[src/rtl/demux_pkg.sv]
// Shared definitions for the demux channel sequencers: FSM state encoding and default geometry.
package demux_pkg;

   typedef enum logic [1:0] {
      IDLE = 2'd0,
      SCAN = 2'd1,
      DONE = 2'd2
   } demux_state_e;

   localparam int unsigned NUM_CH_DEF = 16;
   localparam int unsigned SEL_W_DEF  = 4;
   localparam int unsigned HOLD_W     = 8;

endpackage

[src/rtl/demux_scan_sequencer.sv]
// Walks a captured frame across NUM_CH demux channels, holding each slot HOLD_CYCLES clocks,
// then pulses done for one cycle; abort or reset drops the frame silently.
module demux_scan_sequencer
   import demux_pkg::*;
#(
   parameter int unsigned NUM_CH      = NUM_CH_DEF,
   parameter int unsigned SEL_W       = SEL_W_DEF,
   parameter int unsigned HOLD_CYCLES = 1
) (
   input  logic              clk,
   input  logic              rst,
   input  logic              s_valid,
   output logic              s_ready,
   input  logic [NUM_CH-1:0] s_data,
   input  logic [NUM_CH-1:0] s_mask,
   input  logic              abort,
   output logic [SEL_W-1:0]  sel,
   output logic              dout,
   output logic              dout_valid,
   output logic              busy,
   output logic              done
);

   localparam logic [HOLD_W-1:0] HOLD_LAST = HOLD_W'(HOLD_CYCLES - 1);
   localparam logic [SEL_W-1:0]  CH_LAST   = SEL_W'(NUM_CH - 1);

   demux_state_e      state_q, state_d;
   logic [SEL_W-1:0]  chan_q, chan_d, chan_nxt;
   logic [HOLD_W-1:0] hold_q, hold_d;
   logic [NUM_CH-1:0] data_q, data_d;
   logic [NUM_CH-1:0] mask_q, mask_d;
   logic [SEL_W-1:0]  sel_q, sel_d;
   logic              dout_q, dout_d;
   logic              dv_q, dv_d;
   logic              busy_q, busy_d;
   logic              done_q, done_d;

   // Only the handshake decode is combinational; abort and reset both veto acceptance.
   assign s_ready = (state_q == IDLE) & ~abort & ~rst;

   always_ff @(posedge clk or posedge rst) begin
      if (rst) begin
         state_q <= IDLE;
         chan_q  <= '0;
         hold_q  <= '0;
         data_q  <= '0;
         mask_q  <= '0;
         sel_q   <= '0;
         dout_q  <= 1'b0;
         dv_q    <= 1'b0;
         busy_q  <= 1'b0;
         done_q  <= 1'b0;
      end else begin
         state_q <= state_d;
         chan_q  <= chan_d;
         hold_q  <= hold_d;
         data_q  <= data_d;
         mask_q  <= mask_d;
         sel_q   <= sel_d;
         dout_q  <= dout_d;
         dv_q    <= dv_d;
         busy_q  <= busy_d;
         done_q  <= done_d;
      end
   end

   always_comb begin
      state_d  = state_q;
      chan_d   = chan_q;
      hold_d   = hold_q;
      data_d   = data_q;
      mask_d   = mask_q;
      sel_d    = sel_q;
      dout_d   = dout_q;
      dv_d     = dv_q;
      busy_d   = busy_q;
      done_d   = 1'b0;
      chan_nxt = chan_q + SEL_W'(1);

      case (state_q)
         IDLE: begin
            if (s_valid && s_ready) begin
               state_d = SCAN;
               data_d  = s_data;
               mask_d  = s_mask;
               chan_d  = '0;
               hold_d  = HOLD_LAST;
               sel_d   = '0;
               dout_d  = s_data[0] & s_mask[0];
               dv_d    = s_mask[0];
               busy_d  = 1'b1;
            end
         end
         SCAN: begin
            if (abort) begin
               state_d = IDLE;
               sel_d   = '0;
               dout_d  = 1'b0;
               dv_d    = 1'b0;
               busy_d  = 1'b0;
            end else if (hold_q != '0) begin
               hold_d = hold_q - HOLD_W'(1);
            end else if (chan_q == CH_LAST) begin
               state_d = DONE;
               sel_d   = '0;
               dout_d  = 1'b0;
               dv_d    = 1'b0;
               done_d  = 1'b1;
            end else begin
               // Slot boundary: advance channel and present its bit on the same edge.
               chan_d = chan_nxt;
               hold_d = HOLD_LAST;
               sel_d  = chan_nxt;
               dout_d = data_q[chan_nxt] & mask_q[chan_nxt];
               dv_d   = mask_q[chan_nxt];
            end
         end
         DONE: begin
            state_d = IDLE;
            sel_d   = '0;
            dout_d  = 1'b0;
            dv_d    = 1'b0;
            busy_d  = 1'b0;
         end
         default: begin
            state_d = IDLE;
            sel_d   = '0;
            dout_d  = 1'b0;
            dv_d    = 1'b0;
            busy_d  = 1'b0;
         end
      endcase
   end

   assign sel        = sel_q;
   assign dout       = dout_q;
   assign dout_valid = dv_q;
   assign busy       = busy_q;
   assign done       = done_q;

endmodule

[config.mk]
export PLATFORM = ihp-sg13g2
export DESIGN_NAME = demux_scan_sequencer
export DESIGN_NICKNAME = d
export VERILOG_FILES = /design/src/rtl/demux_pkg.sv /design/src/rtl/demux_scan_sequencer.sv
export SDC_FILE = /design/constraint.sdc
export NUM_CORES = 1
export LEC_CHECK = 0
export BUFFER_PORTS_ARGS = -buffer_cell sg13g2_buf_2
export CORE_MARGIN = 25
export CORE_UTILIZATION = 55
export DETAILED_ROUTE_END_ITERATION = 6
export GPL_ROUTABILITY_DRIVEN = 0
export GPL_TIMING_DRIVEN = 0
export HOLD_SLACK_MARGIN = 0.06
export PLACE_DENSITY_LB_ADDON = 0.15
export SYNTH_ARGS = -nofsm -noshare
export SYNTH_HDL_FRONTEND = slang
export SYNTH_SLANG_ARGS = --single-unit
[constraint.sdc]
create_clock -name clk -period 1.4 [get_ports clk]
set_input_delay 0.14 -clock clk [delete_from_list [all_inputs] [get_ports clk]]
set_output_delay 0.14 -clock clk [all_outputs]
set_load 0.005 [all_outputs]
==> impl_metrics.env, run 1 <==
export IMPL_grt_pass1_vias=2101
export IMPL_critPathKind="flop to flop"
export IMPL_crit_arrival_ns=1.50
export IMPL_synth_top_cell_area_share=0.554
export IMPL_wl_per_cell_um=26.8
export IMPL_core_area_mm2=0.00832
export IMPL_cts_tree="done"
export IMPL_vdd_drop_max_mv=7.52
export IMPL_grtUsageTotal=0.0601
export IMPL_syn_nets=269
export IMPL_hold_depth=2
export IMPL_worstSkewPairLatency_ns=0.23
export IMPL_fin_crit_sh=0.993
export IMPL_routed_wl_um=8800
export IMPL_drc_errors=0
export IMPL_holdCritPathClass="primary input to flop"
export IMPL_end_kind="flop"
export IMPL_vias=2026
export IMPL_final_fill_count=394
export IMPL_drt_pass1_iter_count=4
export IMPL_critPathTopFamily="simple AND/OR/NAND/NOR gates"
export IMPL_path_max_fanout=4
export IMPL_grt_pass1_wl_um=13400
export IMPL_critPathMostFrequentCell="o21ai_1"
export IMPL_syn_inst=233
export IMPL_r2r_cells=7
export IMPL_synth_warnings=1
export IMPL_drv_cap=0
export IMPL_fp_dieW_um=142
export IMPL_cts_sinks=53
export IMPL_power_mw=4.05
export IMPL_synth_ff_type="dfrbpq_1"
export IMPL_netlist_area_mm2=0.00469
export IMPL_fin_crit_ns=1.39
export IMPL_antenna_found_initial=0
export IMPL_nNetsFinal=363
export IMPL_synthTopCellsByArea="dfrbpq_1 55%, mux2_1 14%, mux4_1 4.1%"
export IMPL_slew_violations=0
export IMPL_cts_clk_slew_worst_paths_ns=0.05
export IMPL_max_freq_mhz=719
export IMPL_cts_made_buffers=9
export IMPL_gr_total_overflow=0
export IMPL_synth_largest_area_cell="dfrbpq_1"
export IMPL_rows=24
export IMPL_p_leak_nw=200
export IMPL_drv_fanout=0
export IMPL_cts_root_buf="buf_4"
export IMPL_cts_buffer_depth=2
export IMPL_crit_chain="or4_1 > nor4_2 > and2_1 > o21ai_1 > buf_1 > o21ai_1 > o21ai_1"
export IMPL_fin_util=0.687
export IMPL_synth_distinct_cells=30
export IMPL_wl_metal3_um=3970
export IMPL_cp_slowest_cell="or4_1"
export IMPL_hold_viol_final=0
export IMPL_portBuffers=44
export IMPL_worst_path_buf_inv=1
export IMPL_place_hpwl_um=6720
export IMPL_slew_headroom=0.901
export IMPL_grt_max_degree=9
export IMPL_vias_per_cell=6.18
export IMPL_start_kind="flop"
export IMPL_tightest_slew_ns=0.248
export IMPL_ant_nets=0
export IMPL_status="finished clean"
export IMPL_cts_htree_levels=3
export IMPL_ys_ff_latch=53
export IMPL_drive_above_1_share=0.256
export IMPL_power_density_mw_per_mm2=708
export IMPL_wl_metal4_um=199
export IMPL_tap_cells=0
export IMPL_cpPeakStageDelay_ns=0.27
export IMPL_die_area_mm2=0.0203
export IMPL_drt_iter0_drc=154
export IMPL_worst_ep_required_time_ns=1.51
export IMPL_clock_skew_ns=0.00630
export IMPL_ios=45
export IMPL_wl_metal2_um=4600
export IMPL_die_y_um=142
export IMPL_setup_viol=0
export IMPL_area_growth_pct=22.0
export IMPL_cp_depth=7
export IMPL_synth_avg_cell_area_um2=20.1
export IMPL_synth_seq_area_share=0.554
export IMPL_n_antenna_cell=0
export IMPL_start_util=0.563
## final cells by class
| cell class | instances | area (um2) | area share |
|---|---|---|---|
| Clock inverter | 3 | 16.3 | 0.00286 |
| Multi-Input combinational cell | 155 | 1960 | 0.342 |
| Buffer | 12 | 142 | 0.0248 |
| Inverter | 12 | 67.1 | 0.0117 |
| Clock buffer | 9 | 131 | 0.0228 |
| Sequential cell | 53 | 2600 | 0.455 |
| Timing Repair Buffer | 84 | 802 | 0.140 |
## through the flow
step / std cells / setup slack, ns / TNS (ns) / hold WS [ns] / area (um2)
6_report: 328 / 0.0101 / 0 / 0.0968 / 5720
5_1_grt: 328 / -0.0277 / -0.0738 / 0.0730 / 5720
4_1_cts: 314 / 0.00270 / 0 / 0.0881 / 5500
3_5_place_dp: 299 / -0.261 / -2.23 / 0.289 / 5250
3_3_place_gp: 277 / -0.257 / -13.41 / 0.278 / 5090
2_1_floorplan: 233 / 0.124 / 0 / 0.212 / 4690
## path summary, 6_finish.rpt
kind	from	to	slack [ns]
setup reg to reg	hold_q[1]$_DFFE_PP0P_	chan_q[2]$_DFFE_PP0P_	0.01
setup / recovery	hold_q[1]$_DFFE_PP0P_	chan_q[2]$_DFFE_PP0P_	0.01
min in group asynchronous	rst	data_q[8]$_DFFE_PP0P_	0.28
max in group asynchronous	rst	data_q[10]$_DFFE_PP0P_	0.57
hold / removal	s_data[3]	data_q[3]$_DFFE_PP0P_	0.1
hold reg to reg	hold_q[7]$_DFFE_PP0P_	hold_q[7]$_DFFE_PP0P_	0.30
## timing repair
action | CTS | global route
hold endpoints to repair | 1 | 0
endpoints found under the setup margin | 35 | 41
hold buffers | 1 | 0
pin swaps | 4 | 12
gates resized for setup | 18 | 20
setup buffers | 2 | 15
## synth_stat cells (all sizes together), types with 4 or more instances
master,count
dfrbpq,53
mux2,37
o21ai,19
a21oi,16
nor2,15
nand2,14
buf,13
inv,12
nand2b,7
nor2b,7
mux4,5
nand3,5
nor3,5
or2,5
a21o,4
## sequential cells by signal (all words and copies together), names as in the netlist
register / flops
dout_valid: 1
hold_q: 8
data_q: 16
busy: 1
mask_q: 15
chan_q: 4
state_q: 2
sel: 4
dout: 1
done: 1
## worst register-to-register path: cells and delay by family (launching register included)
family,cells,stage delay [ns]
and+or+nand+nor,3,0.65
AOI/OAI and AO/OA,3,0.31
DFF,1,0.20
buffers and inverters,1,0.12
## metal layers
metal | global-route usage | share of wire | vias up
Metal1 | - | - | 1058
Metal2 | 0.152 | 0.52 | 911
Metal3 | 0.0951 | 0.45 | 51
Metal4 | 0.000466 | 0.023 | 6
Metal5 | 0 | 0.0040 | -
## power breakdown
group / internal (mW) / switching, mW
combinational: 0.505 / 0.398
sequential: 2.46 / 0.136
clock: 0.243 / 0.304
total: 3.21 / 0.837
## cells in the final DEF, fill, tap and decap left out, drive strengths merged
cell,count
nand4,1
a21oi,16
mux2,37
xnor2,1
a221oi,2
nor4,3
nand2b,7
nor2b,7
nand2,14
or2,5
and2,3
nor2,15
o21ai,19
a21o,4
dfrbpq,53
a22oi,2
mux4,5
buf,104
dlygate4sd3,1
nor3,5
inv,15
and3,2
nand3,5
or4,2
## kinds of logic (layout without fill, tap and decap cells)
group | after synthesis | after routing | synth area share
AO/OA/AOI/OAI | 43 | 43 | 0.0906
buffers and inverters | 25 | 120 | 0.0356
flip-flops | 53 | 53 | 0.554
XOR/XNOR | 1 | 1 | 0.00310
multiplexers | 42 | 42 | 0.184
AND/OR/NAND/NOR | 69 | 69 | 0.133
No activity file was read; power rests on OpenSTA's default activity.
==> inputs of run 2 (changes only) <==
Settings changed: BUFFER_PORTS_ARGS -buffer_cell sg13g2_buf_2 to -buffer_cell sg13g2_buf_4, CAP_MARGIN set to 20.
==> run 2 against run 1 <==
  * Fmax is 2.2% higher
  * Hold slack improved by 0.00086 ns
  * Cell count decreased by 2.4%
  * Sequential cell count stayed put
  * Via count is 4.8% lower
  * Setup slack improved by 0.030 ns
  * Clock power barely moved
  * Non-clock buffer count decreased by 8
  * Register-to-register slack better by 0.03 ns
  * Critical endpoint is now dout$_DFFE_PP0P_
  * Highest routed layer is now Metal4
==> impl_metrics.env, run 2 (synthesis results as in run 1) <==
export IMPL_wl_metal4_um=250
export IMPL_grt_pass1_wl_um=13600
export IMPL_clock_skew_ns=0.00627
export IMPL_grt_pass1_vias=2116
export IMPL_drc_errors=0
export IMPL_drive_above_1_share=0.256
export IMPL_fin_cells=320
export IMPL_dp_slack_ns=-0.220
export IMPL_nNetsFinal=355
export IMPL_gr_total_overflow=0
export IMPL_cts_tree="done"
export IMPL_dpl_cell_area_mm2=0.00548
export IMPL_fin_crit_sh=0.971
export IMPL_place_hpwl_um=6620
export IMPL_routed_wl_um=8540
export IMPL_die_y_um=142
export IMPL_final_cell_mix="56 x buf_4, 51 x dfrbpq_1, 37 x mux2_1"
export IMPL_multi_input_area_mm2=0.00196
export IMPL_cts_sinks=53
export IMPL_seqPwrFrac=0.648
export IMPL_n_antenna_cell=0
export IMPL_die_area_mm2=0.0203
export IMPL_power_mw=4.01
export IMPL_cts_made_buffers=9
export IMPL_final_fill_count=379
export IMPL_cts_clk_slew_worst_paths_ns=0.05
export IMPL_path_max_fanout=8
export IMPL_fin_crit_ns=1.36
export IMPL_drt_pass1_iter_count=4
export IMPL_hold_depth=2
export IMPL_start_kind="flop"
export IMPL_core_area_mm2=0.00832
export IMPL_cts_root_buf="buf_4"
export IMPL_critPathTopFamily="simple AND/OR/NAND/NOR gates"
export IMPL_slew_headroom=0.906
export IMPL_grt_max_degree=9
export IMPL_power_density_mw_per_mm2=681
export IMPL_regMostFlops="data_q"
export IMPL_ant_nets=0
export IMPL_start_util=0.563
export IMPL_grtUsageTotal=0.0612
export IMPL_worst_slack_ns=0.0406
export IMPL_worst_path_buf_inv=3
export IMPL_vias=1929
export IMPL_worst_ep_required_time_ns=1.51
export IMPL_register_area_mm2=0.00260
export IMPL_finalSetupTns_ns=0
export IMPL_vdd_drop_max_mv=6.57
export IMPL_place_inst=299
export IMPL_final_cell_area_mm2=0.00589
export IMPL_holdCritPathClass="primary input to flop"
export IMPL_wl_metal2_um=4460
export IMPL_antenna_found_initial=0
export IMPL_cp_depth=9
export IMPL_fin_hold_ws_ns=0.0976
export IMPL_setup_viol=0
export IMPL_cts_htree_levels=3
export IMPL_rows=24
export IMPL_crit_arrival_ns=1.47
export IMPL_area_growth_pct=25.6
export IMPL_hold_viol_final=0
export IMPL_tap_cells=0
export IMPL_portBuffers=44
export IMPL_r2r_cells=9
export IMPL_critPathKind="flop to flop"
export IMPL_wl_per_cell_um=26.7
export IMPL_cpPeakStageDelay_ns=0.20
export IMPL_drv_cap=0
export IMPL_pwr_share_comb=0.215
export IMPL_ios=45
export IMPL_layout_commonest_cell="buf_4"
export IMPL_p_sw_mw=0.800
export IMPL_largest_reg_flops=16
export IMPL_drt_iter0_drc=169
export IMPL_vias_per_cell=6.03
export IMPL_cp_slowest_cell="dfrbpq_2"
export IMPL_critPathMostFrequentCell="buf_8"
export IMPL_cts_buffer_depth=2
export IMPL_p_leak_nw=196
export IMPL_switching_share=0.200
export IMPL_intPower_mw=3.21
export IMPL_slew_violations=0
export IMPL_fin_util=0.708
export IMPL_worstSkewPairLatency_ns=0.23
export IMPL_fp_dieW_um=142
export IMPL_status="finished clean"
export IMPL_top_regs="data_q: 16 flops, mask_q: 15 flops, hold_q: 8 flops"
export IMPL_max_freq_mhz=736
export IMPL_wl_metal3_um=3830
export IMPL_tightest_slew_ns=0.235
export IMPL_end_kind="flop"
export IMPL_drv_fanout=0
export IMPL_clkPwrFrac=0.137
export IMPL_crit_chain="nand2b_2 > buf_8 > or2_1 > buf_8 > buf_8 > nor3_2 > a221oi_1 > or4_1 > a21oi_1"
run 2: final timing paths:
| path | startpoint | endpoint | slack [ns] |
|---|---|---|---|
| max | state_q[1]$_DFFE_PP0P_ | dout$_DFFE_PP0P_ | 0.04 |
| min | s_mask[8] | mask_q[8]$_DFFE_PP0P_ | 0.1 |
| max reg2reg | state_q[1]$_DFFE_PP0P_ | dout$_DFFE_PP0P_ | 0.04 |
| min reg2reg | hold_q[7]$_DFFE_PP0P_ | hold_q[7]$_DFFE_PP0P_ | 0.30 |
| max in group asynchronous | rst | mask_q[11]$_DFFE_PP0P_ | 0.60 |
| min in group asynchronous | rst | mask_q[5]$_DFFE_PP0P_ | 0.42 |
run 2: repair_timing:
action	4_1_cts	5_1_grt
pin swaps	4	6
setup buffers	3	6
hold buffers	1	0
resized for setup	17	17
setup endpoints to repair	37	34
endpoints found under the hold margin	1	0
run 2: power groups by stage:
| stage | logic (mW) | clock network, mW | registers, mW |
|---|---|---|---|
| 2_1_floorplan | 0.557 | 0 | 2.58 |
| 3_3_place_gp | 0.728 | 0 | 2.62 |
| 3_5_place_dp | 0.761 | 0 | 2.62 |
| 4_1_cts | 0.824 | 0.564 | 2.60 |
| 5_1_grt | 0.944 | 0.624 | 2.63 |
| 6_report | 0.861 | 0.549 | 2.60 |
run 2: cell type report:
| type | instances | area share |
|---|---|---|
| clock buffer | 9 | 0.0222 |
| inverter | 12 | 0.0114 |
| buffer | 12 | 0.0237 |
| sequential | 53 | 0.442 |
| clock inverter | 3 | 0.00277 |
| timing repair buffer | 76 | 0.166 |
| multi-input combinational | 155 | 0.332 |
run 2: routing by layer:
metal / vias up / share of wire / GRT usage
Metal1: 1037 / - / -
Metal4: 0 / 0.029 / 0
Metal5: - / 0 / 0
Metal3: 36 / 0.45 / 0.0962
Metal2: 856 / 0.52 / 0.156
run 2: worst reg2reg max path, stage by stage (launching register included):
cell	delay, ns
dfrbpq_2	0.20
nand2b_2	0.12
buf_8	0.09
or2_1	0.13
buf_8	0.09
buf_8	0.08
nor3_2	0.10
a221oi_1	0.14
or4_1	0.19
a21oi_1	0.08
==> inputs of run 3 (changes only) <==
Settings changed: CORE_ASPECT_RATIO set to 0.8.
==> run 3 against run 2 <==
  * The run now ends with setup timing unresolved
  * Via count increased by 11%
  * Critical path type unchanged
  * Fmax decreased by 6.2%
  * First-iteration DRC count decreased by 12%
  * Clock power increased by 0.9%
  * Hold slack got worse by 0.0052 ns
  * Critical path depth increased by 1
  * Sequential cell count unchanged
==> impl_metrics.env, run 3 (synthesis results as in run 1) <==
export IMPL_worstSkewPairLatency_ns=0.24
export IMPL_cts_buffer_depth=2
export IMPL_core_area_mm2=0.00815
export IMPL_nNetsFinal=373
export IMPL_cp_depth=10
export IMPL_vias=2147
export IMPL_slew_violations=0
export IMPL_worst_path_buf_inv=4
export IMPL_cts_sinks=53
export IMPL_start_kind="flop"
export IMPL_crit_chain="buf_1 > nor4_2 > nand2_1 > buf_1 > buf_4 > nand2_1 > nand2_2 > buf_1 > o21ai_1 > nand2_1"
export IMPL_multi_input_area_mm2=0.00197
export IMPL_status="finished, violations left"
export IMPL_cp_slowest_cell="nor4_2"
export IMPL_reg2reg_from="state_q[1]$_DFFE_PP0P_"
export IMPL_setup_viol=4
export IMPL_cts_tree="done"
export IMPL_regMostFlops="data_q"
export IMPL_worst_ep_required_time_ns=1.51
export IMPL_fin_crit_sh=1.03
export IMPL_r2r_slack_ns=-0.05
export IMPL_ios=45
export IMPL_power_density_mw_per_mm2=675
export IMPL_grtUsageTotal=0.0600
export IMPL_final_fill_count=329
export IMPL_routed_wl_um=9390
export IMPL_grtUsagemetal2=0.142
export IMPL_grt_setup_unrepaired="true"
export IMPL_ant_nets=0
export IMPL_start_util=0.575
export IMPL_top_regs="data_q: 16 flops, mask_q: 15 flops, hold_q: 8 flops"
export IMPL_p_leak_nw=181
export IMPL_slew_headroom=0.908
export IMPL_n_antenna_cell=0
export IMPL_critPathLaunch="state_q[1]$_DFFE_PP0P_"
export IMPL_crit_path_end="hold_q[6]$_DFFE_PP0P_"
export IMPL_tap_cells=0
export IMPL_portBuffers=44
export IMPL_drive_above_1_share=0.263
export IMPL_critPathTopFamily="simple AND/OR/NAND/NOR gates"
export IMPL_holdCritPathClass="primary input to flop"
export IMPL_crit_arrival_ns=1.56
export IMPL_drv_fanout=0
export IMPL_hold_depth=2
export IMPL_wl_per_cell_um=27.8
export IMPL_drt_iter0_drc=149
export IMPL_cts_root_buf="buf_4"
export IMPL_gr_usage_metal3=0.102
export IMPL_r2r_cells=10
export IMPL_worst_slack_ns=-0.0487
export IMPL_busiest_layer="Metal2"
export IMPL_fp_dieW_um=153
export IMPL_grt_pass1_vias=2092
export IMPL_clock_skew_ns=0.00954
export IMPL_drc_errors=0
export IMPL_max_freq_mhz=690
export IMPL_die_area_mm2=0.0203
export IMPL_register_area_mm2=0.00260
export IMPL_area_growth_pct=30.4
export IMPL_grt_max_degree=9
export IMPL_layout_commonest_cell="buf_4"
export IMPL_cpPeakStageDelay_ns=0.22
export IMPL_cts_clk_slew_worst_paths_ns=0.05
export IMPL_antenna_found_initial=0
export IMPL_path_max_fanout=8
export IMPL_cts_htree_levels=3
export IMPL_metal4_usage=0
export IMPL_drv_cap=0
export IMPL_largest_reg_flops=16
export IMPL_violations="setup timing"
export IMPL_final_cell_mix="56 x buf_4, 51 x dfrbpq_1, 38 x buf_1"
export IMPL_rows=21
export IMPL_fin_util=0.750
export IMPL_die_y_um=133
export IMPL_drt_pass1_iter_count=5
export IMPL_r2r_end="hold_q[6]$_DFFE_PP0P_"
export IMPL_critPathKind="flop to flop"
export IMPL_fin_crit_ns=1.45
export IMPL_tightest_slew_ns=0.231
export IMPL_grt_pass1_wl_um=13500
export IMPL_hold_viol_final=0
export IMPL_place_hpwl_um=6640
export IMPL_gr_total_overflow=0
export IMPL_dp_slack_ns=-0.271
export IMPL_end_kind="flop"
export IMPL_vdd_drop_max_mv=7.73
export IMPL_cts_made_buffers=9
export IMPL_vias_per_cell=6.35
[run 3: cell types whose count changed in the layout (fill, tap and decap cells not counted)]
cell | previous run | this run
buf_1 | 26 | 38
a21oi_1 | 15 | 13
a21oi_2 | 1 | 3
inv_2 | 1 | 2
buf_8 | 7 | 11
inv_1 | 14 | 13
dlygate4sd3_1 | 1 | 3
[run 3: worst min path at each step]
stage / startpoint / end / slack, ns
2_1_floorplan: s_valid / chan_q[3]$_DFFE_PP0P_ / 0.21
3_3_place_gp: hold_q[7]$_DFFE_PP0P_ / hold_q[7]$_DFFE_PP0P_ / 0.29
3_5_place_dp: hold_q[7]$_DFFE_PP0P_ / hold_q[7]$_DFFE_PP0P_ / 0.29
4_1_cts: s_mask[10] / mask_q[10]$_DFFE_PP0P_ / 0.08
5_1_grt: s_mask[1] / mask_q[1]$_DFFE_PP0P_ / 0.06
6_report: s_mask[13] / mask_q[13]$_DFFE_PP0P_ / 0.09
[run 3: report_power, final]
part	internal [mW]	switching (mW)
logic	0.567	0.410
registers	2.46	0.135
clock network	0.243	0.311
total	3.27	0.856
[run 3: area by class of cell]
cell class / instances / share of cell area
inverter: 12 / 0.0113
multi-input combinational: 155 / 0.322
timing repair buffer: 93 / 0.191
clock inverter: 3 / 0.00267
sequential: 53 / 0.425
clock buffer: 9 / 0.0214
buffer: 13 / 0.0261
[run 3: layer usage]
| metal | routed length (um) | share of wire | up-vias |
|---|---|---|---|
| Metal5 | 47 | 0.0050 | - |
| Metal4 | 541 | 0.058 | 4 |
| Metal3 | 4360 | 0.46 | 103 |
| Metal2 | 4440 | 0.47 | 961 |
| Metal1 | - | - | 1079 |
[run 3: per-stage QoR]
| stage | cell area, um2 | TNS (ns) | hold slack (ns) | power (mW) | std cells |
|---|---|---|---|---|---|
| 2_1_floorplan | 4690 | 0 | 0.212 | 3.13 | 233 |
| 3_3_place_gp | 5330 | -13.08 | 0.290 | 3.35 | 277 |
| 3_5_place_dp | 5480 | -1.62 | 0.292 | 3.38 | 298 |
| 4_1_cts | 5780 | -0.00375 | 0.0767 | 3.97 | 315 |
| 5_1_grt | 6110 | -1.14 | 0.0603 | 4.31 | 338 |
| 6_report | 6110 | -0.0828 | 0.0924 | 4.12 | 338 |
[run 3: timing repair]
item                                   CTS  global route
endpoints found under the hold margin    1             2
hold buffers                             1             2
setup endpoints to repair               39            41
setup buffers                            4            21
cloned                                   0             0
pin swaps                                5             7
gates resized for setup                 22            24
